$ cat src/rtl/rv32i_pkg.sv
`default_nettype none
// ============================================================================
//  Module      : rv32i_pkg
//  Description : Shared types and constants for the RV32I fetch front end.
//  Revision    : 1.0 - initial release
// ============================================================================
package rv32i_pkg;

    // Fetch controller state encoding
    typedef enum logic [1:0] {
        BOOT  = 2'd0,
        FETCH = 2'd1,
        HOLD  = 2'd2,
        TRAP  = 2'd3
    } fetch_state_e;

    // Size of one RV32I instruction in bytes (PC increment)
    localparam int unsigned INST_BYTES = 4;

    // Canonical RV32I no-op (addi x0, x0, 0)
    localparam logic [31:0] NOP = 32'h0000_0013;

endpackage
`default_nettype wire

$ cat src/rtl/fetch_pc_reg.sv
`default_nettype none
// ============================================================================
//  Module      : fetch_pc_reg
//  Description : 32-bit program counter register with load enable and
//                asynchronous active-low reset to the reset vector.
//  Revision    : 1.0 - initial release
// ============================================================================
module fetch_pc_reg #(
    parameter logic [31:0] RESET_VECTOR = 32'h0000_0000
) (
    input  logic        clk,
    input  logic        rst_n,
    input  logic        load_en,
    input  logic [31:0] pc_d,
    output logic [31:0] pc_q
);

    // PC holds its value unless the fetch controller requests a load
    always_ff @(posedge clk or negedge rst_n) begin
        if (!rst_n) begin
            pc_q <= RESET_VECTOR;
        end else if (load_en) begin
            pc_q <= pc_d;
        end
    end

endmodule
`default_nettype wire

$ cat src/rtl/fetch_sequencer_rv32i.sv
`default_nettype none
// ============================================================================
//  Module      : fetch_sequencer_rv32i
//  Description : RV32I fetch controller. Owns the PC, issues imem requests
//                over a req/ready handshake, holds each fetched word until
//                decode acknowledges it, applies execute redirects and traps
//                on a misaligned redirect target.
//  Revision    : 1.0 - initial release
// ============================================================================
module fetch_sequencer_rv32i
    import rv32i_pkg::*;
#(
    parameter logic [31:0] RESET_VECTOR = 32'h0000_0000,
    parameter int          COUNT_W      = 32
) (
    input  logic               clk,
    input  logic               reset,
    output logic               imem_req,
    output logic [31:0]        imem_addr,
    input  logic               imem_ready,
    input  logic [31:0]        imem_rdata,
    output logic               inst_valid,
    output logic [31:0]        inst,
    output logic [31:0]        inst_pc,
    input  logic               inst_ack,
    input  logic               redirect_valid,
    input  logic [31:0]        redirect_pc,
    output logic               misalign_trap,
    output logic [COUNT_W-1:0] fetch_count
);

    fetch_state_e        state_q, state_d;
    logic                pending_q, pending_d;
    logic [31:0]         pending_pc_q, pending_pc_d;
    logic [31:0]         inst_q, inst_d;
    logic [31:0]         inst_pc_q, inst_pc_d;
    logic                trap_q, trap_d;
    logic [COUNT_W-1:0]  count_q, count_d;

    logic                pc_load;
    logic [31:0]         pc_next;
    logic [31:0]         pc_q;
    logic                misaligned;

    assign misaligned = (redirect_pc[1:0] != 2'b00);

    fetch_pc_reg #(
        .RESET_VECTOR (RESET_VECTOR)
    ) u_pc_reg (
        .clk     (clk),
        .rst_n   (reset),
        .load_en (pc_load),
        .pc_d    (pc_next),
        .pc_q    (pc_q)
    );

    // Control state, pending redirect, held instruction and retire counter
    always_ff @(posedge clk or negedge reset) begin
        if (!reset) begin
            state_q      <= BOOT;
            pending_q    <= 1'b0;
            pending_pc_q <= 32'h0;
            inst_q       <= 32'h0;
            inst_pc_q    <= 32'h0;
            trap_q       <= 1'b0;
            count_q      <= '0;
        end else begin
            state_q      <= state_d;
            pending_q    <= pending_d;
            pending_pc_q <= pending_pc_d;
            inst_q       <= inst_d;
            inst_pc_q    <= inst_pc_d;
            trap_q       <= trap_d;
            count_q      <= count_d;
        end
    end

    // Next-state logic; a redirect outranks both imem_ready and inst_ack
    always_comb begin
        state_d      = state_q;
        pending_d    = pending_q;
        pending_pc_d = pending_pc_q;
        inst_d       = inst_q;
        inst_pc_d    = inst_pc_q;
        trap_d       = trap_q;
        count_d      = count_q;
        pc_load      = 1'b0;
        pc_next      = pc_q;

        if ((state_q != TRAP) && redirect_valid && misaligned) begin
            // A bad target kills whatever is held or in flight
            state_d   = TRAP;
            trap_d    = 1'b1;
            pending_d = 1'b0;
        end else begin
            case (state_q)
                BOOT: begin
                    state_d = FETCH;
                    if (redirect_valid) begin
                        pc_load = 1'b1;
                        pc_next = redirect_pc;
                    end
                end

                FETCH: begin
                    if (redirect_valid) begin
                        if (imem_ready) begin
                            // Response for the old PC is discarded
                            pc_load   = 1'b1;
                            pc_next   = redirect_pc;
                            pending_d = 1'b0;
                        end else begin
                            // Address must stay stable until the handshake;
                            // remember the target, last redirect wins
                            pending_d    = 1'b1;
                            pending_pc_d = redirect_pc;
                        end
                    end else if (imem_ready) begin
                        if (pending_q) begin
                            pc_load   = 1'b1;
                            pc_next   = pending_pc_q;
                            pending_d = 1'b0;
                        end else begin
                            inst_d    = imem_rdata;
                            inst_pc_d = pc_q;
                            state_d   = HOLD;
                        end
                    end
                end

                HOLD: begin
                    if (redirect_valid) begin
                        pc_load = 1'b1;
                        pc_next = redirect_pc;
                        state_d = FETCH;
                    end else if (inst_ack) begin
                        pc_load = 1'b1;
                        pc_next = pc_q + 32'(INST_BYTES);
                        count_d = count_q + COUNT_W'(1);
                        state_d = FETCH;
                    end
                end

                default: begin
                    // TRAP: only reset leaves this state
                    state_d = TRAP;
                end
            endcase
        end
    end

    assign imem_req      = (state_q == FETCH);
    assign imem_addr     = pc_q;
    assign inst_valid    = (state_q == HOLD);
    assign inst          = inst_q;
    assign inst_pc       = inst_pc_q;
    assign misalign_trap = trap_q;
    assign fetch_count   = count_q;

endmodule
`default_nettype wire

$ cat config.mk
export PLATFORM = ihp-sg13g2
export DESIGN_NAME = fetch_sequencer_rv32i
export DESIGN_NICKNAME = d
export VERILOG_FILES = /design/src/rtl/rv32i_pkg.sv /design/src/rtl/fetch_pc_reg.sv /design/src/rtl/fetch_sequencer_rv32i.sv
export SDC_FILE = /design/constraint.sdc
export NUM_CORES = 1
export LEC_CHECK = 0
export BUFFER_PORTS_ARGS = -buffer_cell sg13g2_buf_4
export CAP_MARGIN = 20
export CORE_UTILIZATION = 60
export CTS_BUF_LIST = sg13g2_buf_4
export DETAILED_ROUTE_END_ITERATION = 10
export MAX_ROUTING_LAYER = Metal4
export PLACE_DENSITY = 0.95
export RECOVER_POWER = 25
export SLEW_MARGIN = 15
export SYNTH_ARGS = -nofsm -noshare
export SYNTH_HDL_FRONTEND = slang
export SYNTH_SLANG_ARGS = --single-unit
$ cat constraint.sdc
create_clock -name clk -period 2.35 [get_ports clk]
set_input_delay 0.5875 -clock clk [delete_from_list [all_inputs] [get_ports clk]]
set_output_delay 0.5875 -clock clk [all_outputs]
set_load 0.03 [all_outputs]
==> impl_metrics.prom, run 1 <==
# TYPE chip_impl_metric gauge
chip_impl_metric{name="grt_antenna_before_repair",unit=""} 0
chip_impl_metric{name="antenna_violating_nets_post_route",unit=""} 0
chip_impl_metric{name="regArea",unit="mm^2"} 0.00803
chip_impl_metric{name="drv_fanout",unit=""} 1
chip_impl_metric{name="number_of_buffers_on_the_longest_clock_path",unit=""} 3
chip_impl_metric{name="cts_inserted_buffers",unit=""} 49
chip_impl_metric{name="final-setup-viol-count",unit=""} 0
chip_impl_info{name="worstSetupStartpointType",value="flip-flop"} 1
chip_impl_metric{name="tightestPinTransition",unit="ns"} 0.375
chip_impl_metric{name="grt_max_degree",unit=""} 17
chip_impl_metric{name="fp.coreArea",unit="mm^2"} 0.0230
chip_impl_info{name="critPathCaptureType",value="flip-flop"} 1
chip_impl_metric{name="clk_transition_reported_paths",unit="ns"} 0.04
chip_impl_metric{name="synthesis.area_per_instance",unit="um^2"} 20.2
chip_impl_metric{name="viasPerCell",unit=""} 6.63
chip_impl_metric{name="synth.top_cell.area_share",unit="%"} 57.4
chip_impl_info{name="layout.cells.most_common_list",value="sg13g2_buf_4, sg13g2_dfrbpq_1, sg13g2_mux2_1"} 1
chip_impl_info{name="regToRegStartpoint",value="u_pc_reg.pc_q[2]"} 1
chip_impl_metric{name="vias_in_the_first_global_route",unit=""} 6460
chip_impl_metric{name="synth-seq-area-share",unit="%"} 57.4
chip_impl_metric{name="gpl_congestion",unit=""} 0.724
chip_impl_metric{name="drtPass1Iterations",unit=""} 5
chip_impl_metric{name="synth.cell_area",unit="mm^2"} 0.0140
chip_impl_metric{name="drive_gt1_share",unit="%"} 26.3
chip_impl_metric{name="synth-seq-cells",unit=""} 164
chip_impl_metric{name="nFillCells",unit=""} 858
chip_impl_metric{name="wirelength",unit="um"} 32000
chip_impl_metric{name="power_leakage",unit="nW"} 479
chip_impl_metric{name="dr_total_vias",unit=""} 6480
chip_impl_metric{name="worst_skew_pair.late_latency",unit="ns"} 0.40
chip_impl_metric{name="drv.max_cap_violation_count",unit=""} 0
chip_impl_metric{name="fp.dieH",unit="um"} 188
chip_impl_metric{name="slew_violations",unit=""} 0
chip_impl_metric{name="worst_hold_slack",unit="ns"} 0.278
chip_impl_metric{name="multi_input_gate_area_in_the_final_layout",unit="mm^2"} 0.00544
chip_impl_metric{name="timing.hold.worst_path_depth",unit=""} 1
chip_impl_metric{name="design.final.nets",unit=""} 1045
chip_impl_metric{name="synth_cell_type_count",unit=""} 32
chip_impl_metric{name="power.ir.vdd_worst",unit="uV"} 3790
chip_impl_metric{name="rows",unit=""} 40
chip_impl_metric{name="cts.repair_timing.setup_buffer_count",unit=""} 0
chip_impl_metric{name="power.internal",unit="mW"} 5.29
chip_impl_info{name="min-delay-path-class",value="reg -> reg"} 1
chip_impl_metric{name="max_clock_freq",unit="MHz"} 577
chip_impl_metric{name="slew-limit-headroom",unit="%"} 85.0
chip_impl_metric{name="antennaDiodeCount",unit=""} 0
chip_impl_metric{name="io_pins",unit=""} 200
chip_impl_metric{name="die_area",unit="mm^2"} 0.0353
chip_impl_metric{name="final.setup.tns",unit="ns"} 0
chip_impl_metric{name="io_buffers",unit=""} 199
chip_impl_info{name="clk_root_buffer_cell",value="sg13g2_buf_4"} 1
chip_impl_metric{name="clockPowerShare",unit="%"} 22.1
chip_impl_metric{name="cts_max_level",unit=""} 5
chip_impl_metric{name="layout-area-overhead-vs-synth",unit="%"} 27.2
chip_impl_info{name="outcome",value="finished, violations left"} 1
chip_impl_metric{name="postSynthCellCount",unit=""} 692
chip_impl_metric{name="worst_reg2reg_path_length_in_cells",unit=""} 6
chip_impl_metric{name="route.metal4.wl",unit="um"} 1770
chip_impl_metric{name="drt-metal2-wl",unit="um"} 15900
chip_impl_metric{name="track_usage",unit="%"} 16.8
chip_impl_metric{name="path_max_fanout",unit=""} 8
chip_impl_metric{name="power.sequential.fraction",unit="%"} 65.3
chip_impl_metric{name="skew",unit="ns"} 0.0115
chip_impl_info{name="ys_top_cells_by_area",value="sg13g2_dfrbpq_1, sg13g2_mux2_1, sg13g2_o21ai_1, sg13g2_a221oi_1, sg13g2_xnor2_1"} 1
chip_impl_metric{name="total_power",unit="mW"} 6.61
chip_impl_metric{name="clkSinkCount",unit=""} 164
chip_impl_info{name="commonest_non_fill_non_tap_cell_in_the_layout",value="sg13g2_buf_4"} 1
chip_impl_info{name="timing.setup.critical_path_class",value="reg -> reg"} 1
chip_impl_metric{name="final_core_utilization",unit="%"} 77.5
chip_impl_metric{name="part_of_the_power_in_combinational_logic",unit="%"} 12.5
chip_impl_metric{name="routedWlPerCell",unit="um"} 32.8
chip_impl_metric{name="post_cts_resized",unit=""} 0
chip_impl_metric{name="syn-num-nets",unit=""} 761
chip_impl_metric{name="taps",unit=""} 0
chip_impl_metric{name="drt-initial-drc-count",unit=""} 404
chip_impl_metric{name="cts.hold.buffers_added",unit=""} 0
chip_impl_info{name="dominantRegCellSynth",value="sg13g2_dfrbpq_1"} 1
chip_impl_info{name="clock_tree_from_tritoncts",value="built"} 1
chip_impl_metric{name="switching_power",unit="mW"} 1.32
chip_impl_metric{name="crit_arrival",unit="ns"} 1.99
chip_impl_metric{name="powerDensity",unit="mW/mm^2"} 371
chip_impl_metric{name="switching_part_of_the_total_power",unit="%"} 20.0
chip_impl_info{name="grt_setup_unrepaired",value="no"} 1
chip_impl_metric{name="crit_path_required_time",unit="ns"} 2.61
chip_impl_info{name="synth_largest_area_cell",value="sg13g2_dfrbpq_1"} 1
chip_impl_info{name="failing_checks",value="max-fanout violations"} 1
chip_impl_metric{name="timing.final.hold_violations",unit=""} 0
chip_impl_metric{name="grt_first_pass_wirelength",unit="um"} 48900
chip_impl_metric{name="initial_core_util",unit="%"} 60.9
chip_impl_metric{name="drc_errors",unit=""} 0
chip_impl_metric{name="yosysWarningCount",unit=""} 1
chip_impl_metric{name="finalCriticalPeriod",unit="ns"} 1.73
chip_impl_metric{name="post-route-period-util",unit="%"} 73.8
chip_impl_info{name="hold_path_startpoint",value="pending_pc_q[1]"} 1
chip_impl_metric{name="routed-wl-metal3",unit="um"} 14300
chip_impl_info{name="startpoint",value="u_pc_reg.pc_q[2]"} 1
chip_impl_metric{name="post-dp-hpwl",unit="um"} 24400
chip_impl_metric{name="fp.dieW",unit="um"} 188
chip_impl_metric{name="global_route_congestion_overflow_total",unit=""} 0
==> worst max-delay path, cell delays in order, from the launching register on <==
cell	delay, ns
sg13g2_dfrbpq_1	0.27
sg13g2_and3_1	0.19
sg13g2_nand4_1	0.28
sg13g2_nor3_1	0.35
sg13g2_nand4_1	0.26
sg13g2_xor2_1	0.15
sg13g2_o21ai_1	0.10
==> cells by family after synthesis <==
family	after synthesis	synth area share [%]
mux	98	12.7
flops	164	57.4
buf+inv	73	3.81
simple gates	186	12.0
compound gates	131	9.99
xor+xnor	40	4.15
==> final timing paths <==
path | endpoint | slack (ns)
worst min-delay path | pending_pc_q[1] | 0.28
worst max-delay path | u_pc_reg.pc_q[31] | 0.62
worst min register to register | pending_pc_q[1] | 0.28
worst max register to register | u_pc_reg.pc_q[31] | 0.62
min in group asynchronous | u_pc_reg.pc_q[30] | 0.70
max in group asynchronous | fetch_count[23] | 1.09
==> per-stage QoR <==
step           instance area, um^2  setup slack [ns]  instances
6_report                     17800             0.617        978
5_1_grt                      17800             0.497        978
4_1_cts                      17800             0.645        978
3_5_place_dp                 17100             0.386        925
3_3_place_gp                 17100             0.460        925
2_1_floorplan                14000             0.644        692
==> power groups by stage <==
stage | logic [mW] | registers (mW) | clock network (mW)
3_3_place_gp | 0.810 | 4.34 | 0
3_5_place_dp | 0.829 | 4.36 | 0
4_1_cts | 0.835 | 4.32 | 1.46
2_1_floorplan | 0.231 | 4.47 | 0
5_1_grt | 0.876 | 4.34 | 1.60
6_report | 0.828 | 4.32 | 1.46
==> flip-flops by register name, indices dropped and copies added, names as in the netlist <==
signal and cells:
fetch_count 32, inst_pc 32, pending_pc_q 32, inst 32, pending_q 1, misalign_trap 1, u_pc_reg.pc_q 32, state_q 2
==> cell usage after synthesis (all sizes together), types with 8 or more instances <==
| cell | count |
|---|---|
| dfrbpq | 164 |
| and2 | 17 |
| xnor2 | 28 |
| nor4 | 8 |
| or2 | 8 |
| a22oi | 12 |
| nand2 | 41 |
| xor2 | 12 |
| a21o | 10 |
| inv | 25 |
| mux2 | 98 |
| buf | 48 |
| nand4 | 12 |
| nand3 | 32 |
| o21ai | 51 |
| a21oi | 30 |
| a221oi | 28 |
| nor3 | 17 |
| nor2 | 32 |
==> area by class of cell <==
cell class                 instances  share of cell area (%)
clock inverter                     4                   0.122
timing repair buffer             281                    19.5
clock buffer                      49                    3.99
sequential                       164                    45.1
multi-input combinational        455                    30.5
inverter                          25                   0.764
==> per-layer routing <==
| metal | vias up | share of wire (%) | track usage (%) |
|---|---|---|---|
| Metal5 | - | 0 | - |
| Metal4 | 0 | 5.5 | 0.189 |
| Metal3 | 310 | 45 | 18.9 |
| Metal2 | 3002 | 50 | 30.8 |
| Metal1 | 3168 | - | - |
Power figures use the tool's default switching activity.
==> run 2: changes to the inputs <==
Settings changed: ABC_AREA set to 1, CORE_UTILIZATION 60 to 55.
Clock period 2.35 ns to 1.8 ns, I/O delays scaled along.
==> run 2 against run 1 <==
Wire length increased by 17%. Critical endpoint is now fetch_count[24]. Largest cell class unchanged. Synthesized cell count increased by 7.2%. Via count increased by 15%. Sequential share of layout area decreased by 2.8 points. Largest power group unchanged. Design area increased by 6.8%. The flow finishes with violations (max-fanout violations, negative setup slack).
==> impl_metrics.prom, run 2 <==
# TYPE chip_impl_metric gauge
chip_impl_metric{name="total_power",unit="mW"} 13.1
chip_impl_metric{name="dr_total_vias",unit=""} 7462
chip_impl_info{name="clk_root_buffer_cell",value="sg13g2_buf_4"} 1
chip_impl_metric{name="clk_transition_reported_paths",unit="ns"} 0.04
chip_impl_metric{name="drv.max_cap_violation_count",unit=""} 0
chip_impl_metric{name="global_route_congestion_overflow_total",unit=""} 0
chip_impl_info{name="ys_top_cells_by_area",value="sg13g2_dfrbpq_1, sg13g2_mux2_1, sg13g2_o21ai_1, sg13g2_nand2_1, sg13g2_xnor2_1"} 1
chip_impl_metric{name="synth.cell_area",unit="mm^2"} 0.0138
chip_impl_metric{name="worst_skew_pair.late_latency",unit="ns"} 0.41
chip_impl_metric{name="number_of_buffers_on_the_longest_clock_path",unit=""} 3
chip_impl_metric{name="power.ir.vdd_worst",unit="uV"} 25800
chip_impl_metric{name="finalCriticalPeriod",unit="ns"} 2.46
chip_impl_metric{name="worst_reg2reg_path_length_in_cells",unit=""} 28
chip_impl_metric{name="finished_layout_cells",unit=""} 1175
chip_impl_info{name="hold_path_startpoint",value="imem_rdata[29]"} 1
chip_impl_metric{name="design.final.nets",unit=""} 1242
chip_impl_metric{name="track_usage",unit="%"} 18.5
chip_impl_metric{name="tightestPinTransition",unit="ns"} 0.292
chip_impl_metric{name="switching_part_of_the_total_power",unit="%"} 28.6
chip_impl_info{name="outcome",value="finished, violations left"} 1
chip_impl_metric{name="setup.reg_to_reg.worst_slack",unit="ns"} -0.66
chip_impl_metric{name="power.sequential.fraction",unit="%"} 54.5
chip_impl_info{name="regToRegStartpoint",value="state_q[1]"} 1
chip_impl_metric{name="drt-initial-drc-count",unit=""} 630
chip_impl_metric{name="grt_antenna_before_repair",unit=""} 0
chip_impl_info{name="synth_largest_area_cell",value="sg13g2_dfrbpq_1"} 1
chip_impl_info{name="failing_checks",value="max-fanout violations, negative setup slack"} 1
chip_impl_metric{name="synth-seq-area-share",unit="%"} 58.3
chip_impl_metric{name="final-setup-viol-count",unit=""} 27
chip_impl_info{name="commonest_non_fill_non_tap_cell_in_the_layout",value="sg13g2_buf_4"} 1
chip_impl_metric{name="viasPerCell",unit=""} 6.35
chip_impl_metric{name="slew-limit-headroom",unit="%"} 88.3
chip_impl_metric{name="skew",unit="ns"} 0.0195
chip_impl_metric{name="cts.hold.buffers_added",unit=""} 0
chip_impl_info{name="grt_setup_unrepaired",value="yes"} 1
chip_impl_metric{name="finalWorstSetupSlack",unit="ns"} -0.657
chip_impl_metric{name="post-dp-hpwl",unit="um"} 25600
chip_impl_metric{name="vias_in_the_first_global_route",unit=""} 7558
chip_impl_metric{name="synth-seq-cells",unit=""} 164
chip_impl_info{name="timing.setup.critical_path_class",value="reg -> reg"} 1
chip_impl_info{name="post_synth_most_frequent_cells",value="sg13g2_dfrbpq_1, sg13g2_nand2_1, sg13g2_o21ai_1, sg13g2_inv_1, sg13g2_mux2_1"} 1
chip_impl_info{name="layout.cells.most_common_list",value="sg13g2_buf_4, sg13g2_buf_1, sg13g2_dfrbpq_1"} 1
chip_impl_metric{name="fp.coreArea",unit="mm^2"} 0.0245
chip_impl_metric{name="clkSinkCount",unit=""} 164
chip_impl_metric{name="timing.critical_path.slowest_cell_delay",unit="ns"} 0.19
chip_impl_metric{name="placedCellCount",unit=""} 1064
chip_impl_info{name="critical_path.reg2reg.endpoint",value="fetch_count[24]"} 1
chip_impl_metric{name="antennaDiodeCount",unit=""} 0
chip_impl_metric{name="grt_first_pass_wirelength",unit="um"} 56400
chip_impl_metric{name="slew_violations",unit=""} 0
chip_impl_metric{name="switching_power",unit="mW"} 3.73
chip_impl_metric{name="max_clock_freq",unit="MHz"} 407
chip_impl_metric{name="gpl_congestion",unit=""} 0.660
chip_impl_metric{name="final_core_utilization",unit="%"} 77.7
chip_impl_metric{name="drive_gt1_share",unit="%"} 28.3
chip_impl_metric{name="power.internal",unit="mW"} 9.33
chip_impl_info{name="timing.hold.worst_endpoint",value="inst[29]"} 1
chip_impl_metric{name="antenna_violating_nets_post_route",unit=""} 0
chip_impl_metric{name="die_area",unit="mm^2"} 0.0374
chip_impl_metric{name="fp.dieH",unit="um"} 193
chip_impl_metric{name="post-route-period-util",unit="%"} 137
chip_impl_metric{name="yosysWarningCount",unit=""} 1
chip_impl_metric{name="rows",unit=""} 41
chip_impl_metric{name="io_buffers",unit=""} 199
chip_impl_metric{name="synth.top_cell.area_share",unit="%"} 58.3
chip_impl_metric{name="fp.dieW",unit="um"} 193
chip_impl_metric{name="syn-num-nets",unit=""} 811
chip_impl_metric{name="timing.hold.worst_path_depth",unit=""} 2
chip_impl_metric{name="drv_fanout",unit=""} 1
chip_impl_metric{name="synth_cell_type_count",unit=""} 32
chip_impl_metric{name="cts_max_level",unit=""} 5
chip_impl_metric{name="crit_arrival",unit="ns"} 2.73
chip_impl_metric{name="worst_hold_slack",unit="ns"} 0.246
chip_impl_metric{name="taps",unit=""} 0
chip_impl_metric{name="wirelength",unit="um"} 37500
chip_impl_metric{name="cts_inserted_buffers",unit=""} 49
chip_impl_metric{name="drtPass1Iterations",unit=""} 5
chip_impl_info{name="worstSetupStartpointType",value="flip-flop"} 1
chip_impl_metric{name="synthesis.area_per_instance",unit="um^2"} 18.6
chip_impl_metric{name="drc_errors",unit=""} 0
chip_impl_metric{name="clockPowerShare",unit="%"} 15.0
chip_impl_info{name="path_common_cell",value="sg13g2_nand2_2"} 1
chip_impl_metric{name="power_leakage",unit="nW"} 514
chip_impl_metric{name="powerDensity",unit="mW/mm^2"} 687
chip_impl_metric{name="layout-area-overhead-vs-synth",unit="%"} 38.1
chip_impl_info{name="dominantRegCellSynth",value="sg13g2_dfrbpq_1"} 1
chip_impl_info{name="critPathCaptureType",value="flip-flop"} 1
chip_impl_metric{name="part_of_the_power_in_combinational_logic",unit="%"} 30.4
chip_impl_info{name="min-delay-path-class",value="in -> reg"} 1
chip_impl_metric{name="initial_core_util",unit="%"} 56.3
chip_impl_metric{name="io_pins",unit=""} 200
chip_impl_metric{name="timing.final.hold_violations",unit=""} 0
chip_impl_info{name="critical_path.slowest_cell",value="sg13g2_dfrbpq_2"} 1
chip_impl_metric{name="crit_path_required_time",unit="ns"} 2.07
chip_impl_metric{name="grt_max_degree",unit=""} 17
chip_impl_metric{name="final.setup.tns",unit="ns"} -10.36
chip_impl_metric{name="path_max_fanout",unit=""} 2
chip_impl_metric{name="routedWlPerCell",unit="um"} 31.9
chip_impl_metric{name="postSynthCellCount",unit=""} 742
chip_impl_info{name="clock_tree_from_tritoncts",value="built"} 1
chip_impl_info{name="post-synth-top-count-cell",value="sg13g2_dfrbpq_1"} 1
run 2: cell count changes in the layout (fill, tap and decap cells not counted), moves of 10 or more:
cell            previous run  this run
sg13g2_buf_1              78       186
sg13g2_mux2_1             98        47
sg13g2_inv_1              29        73
sg13g2_nand2_1            41        80
sg13g2_o21ai_1            51        87
sg13g2_a22oi_1            12        31
sg13g2_nand2_2             0        16
sg13g2_nand3_1            32        16
sg13g2_nor2_1             31        15
sg13g2_buf_2               6        21
sg13g2_and2_1             17         3
sg13g2_buf_8               0        10
run 2: worst max-delay path: cells and delay by family, from the launching register on:
kind	cells	cell delay, ns
buffers and inverters	1	0.03
DFF	1	0.19
and+or+nand+nor	26	2.05
xor gates and xnor gates	1	0.08
run 2: per-stage QoR:
step	instance area (um^2)	setup WS [ns]
floorplan	13900	-0.879
global placement	17700	-0.586
detailed placement	17700	-0.721
CTS	19200	-0.498
global route	19000	-0.836
finish	19000	-0.657
run 2: cell type report:
class                           count  area (um^2)
Sequential cell                   164         8040
Fill cell                         922         5450
Multi-Input combinational cell    465         5060
Timing Repair Buffer              418         4760
Clock buffer                       49          711
Inverter                           75          434
Clock inverter                      4         21.8
run 2: timing repair:
action | CTS | global route
endpoints found under the hold margin | 0 | 0
pin swaps | 17 | 14
resized for setup | 26 | 19
endpoints found under the setup margin | 25 | 40
setup buffers | 90 | 23
run 2: kinds of logic (layout without fill, tap and decap cells):
family,Yosys count,after routing,share of synthesized area [%]
DFF,164,164,58.3
and+or+nand+nor,204,204,12.9
muxes,47,47,6.19
xor gates and xnor gates,39,39,4.11
AOI/OAI and AO/OA,175,175,12.9
buffers and inverters,113,546,5.57
run 2: worst max path at each step:
stage	startpoint	to	slack [ns]
2_1_floorplan	redirect_valid	fetch_count[24]	-0.88
6_report	state_q[1]	fetch_count[24]	-0.66
5_1_grt	state_q[1]	fetch_count[24]	-0.84
3_5_place_dp	redirect_valid	fetch_count[24]	-0.72
3_3_place_gp	redirect_valid	fetch_count[24]	-0.59
4_1_cts	state_q[1]	fetch_count[24]	-0.50
run 2: per-layer routing:
metal,vias up,global-route usage [%],wire [um]
Metal5,-,-,0
Metal4,0,1.70,2610
Metal3,351,18.4,15200
Metal2,3546,35.5,19700
Metal1,3565,-,-
run 2: power by group through the flow:
stage / combinational (mW) / sequential [mW] / clock (mW)
2_1_floorplan: 1.14 / 7.88 / 0
3_3_place_gp: 3.71 / 7.08 / 0
3_5_place_dp: 3.81 / 7.14 / 0
4_1_cts: 3.96 / 7.10 / 1.90
5_1_grt: 4.24 / 7.21 / 2.12
6_report: 3.98 / 7.12 / 1.97
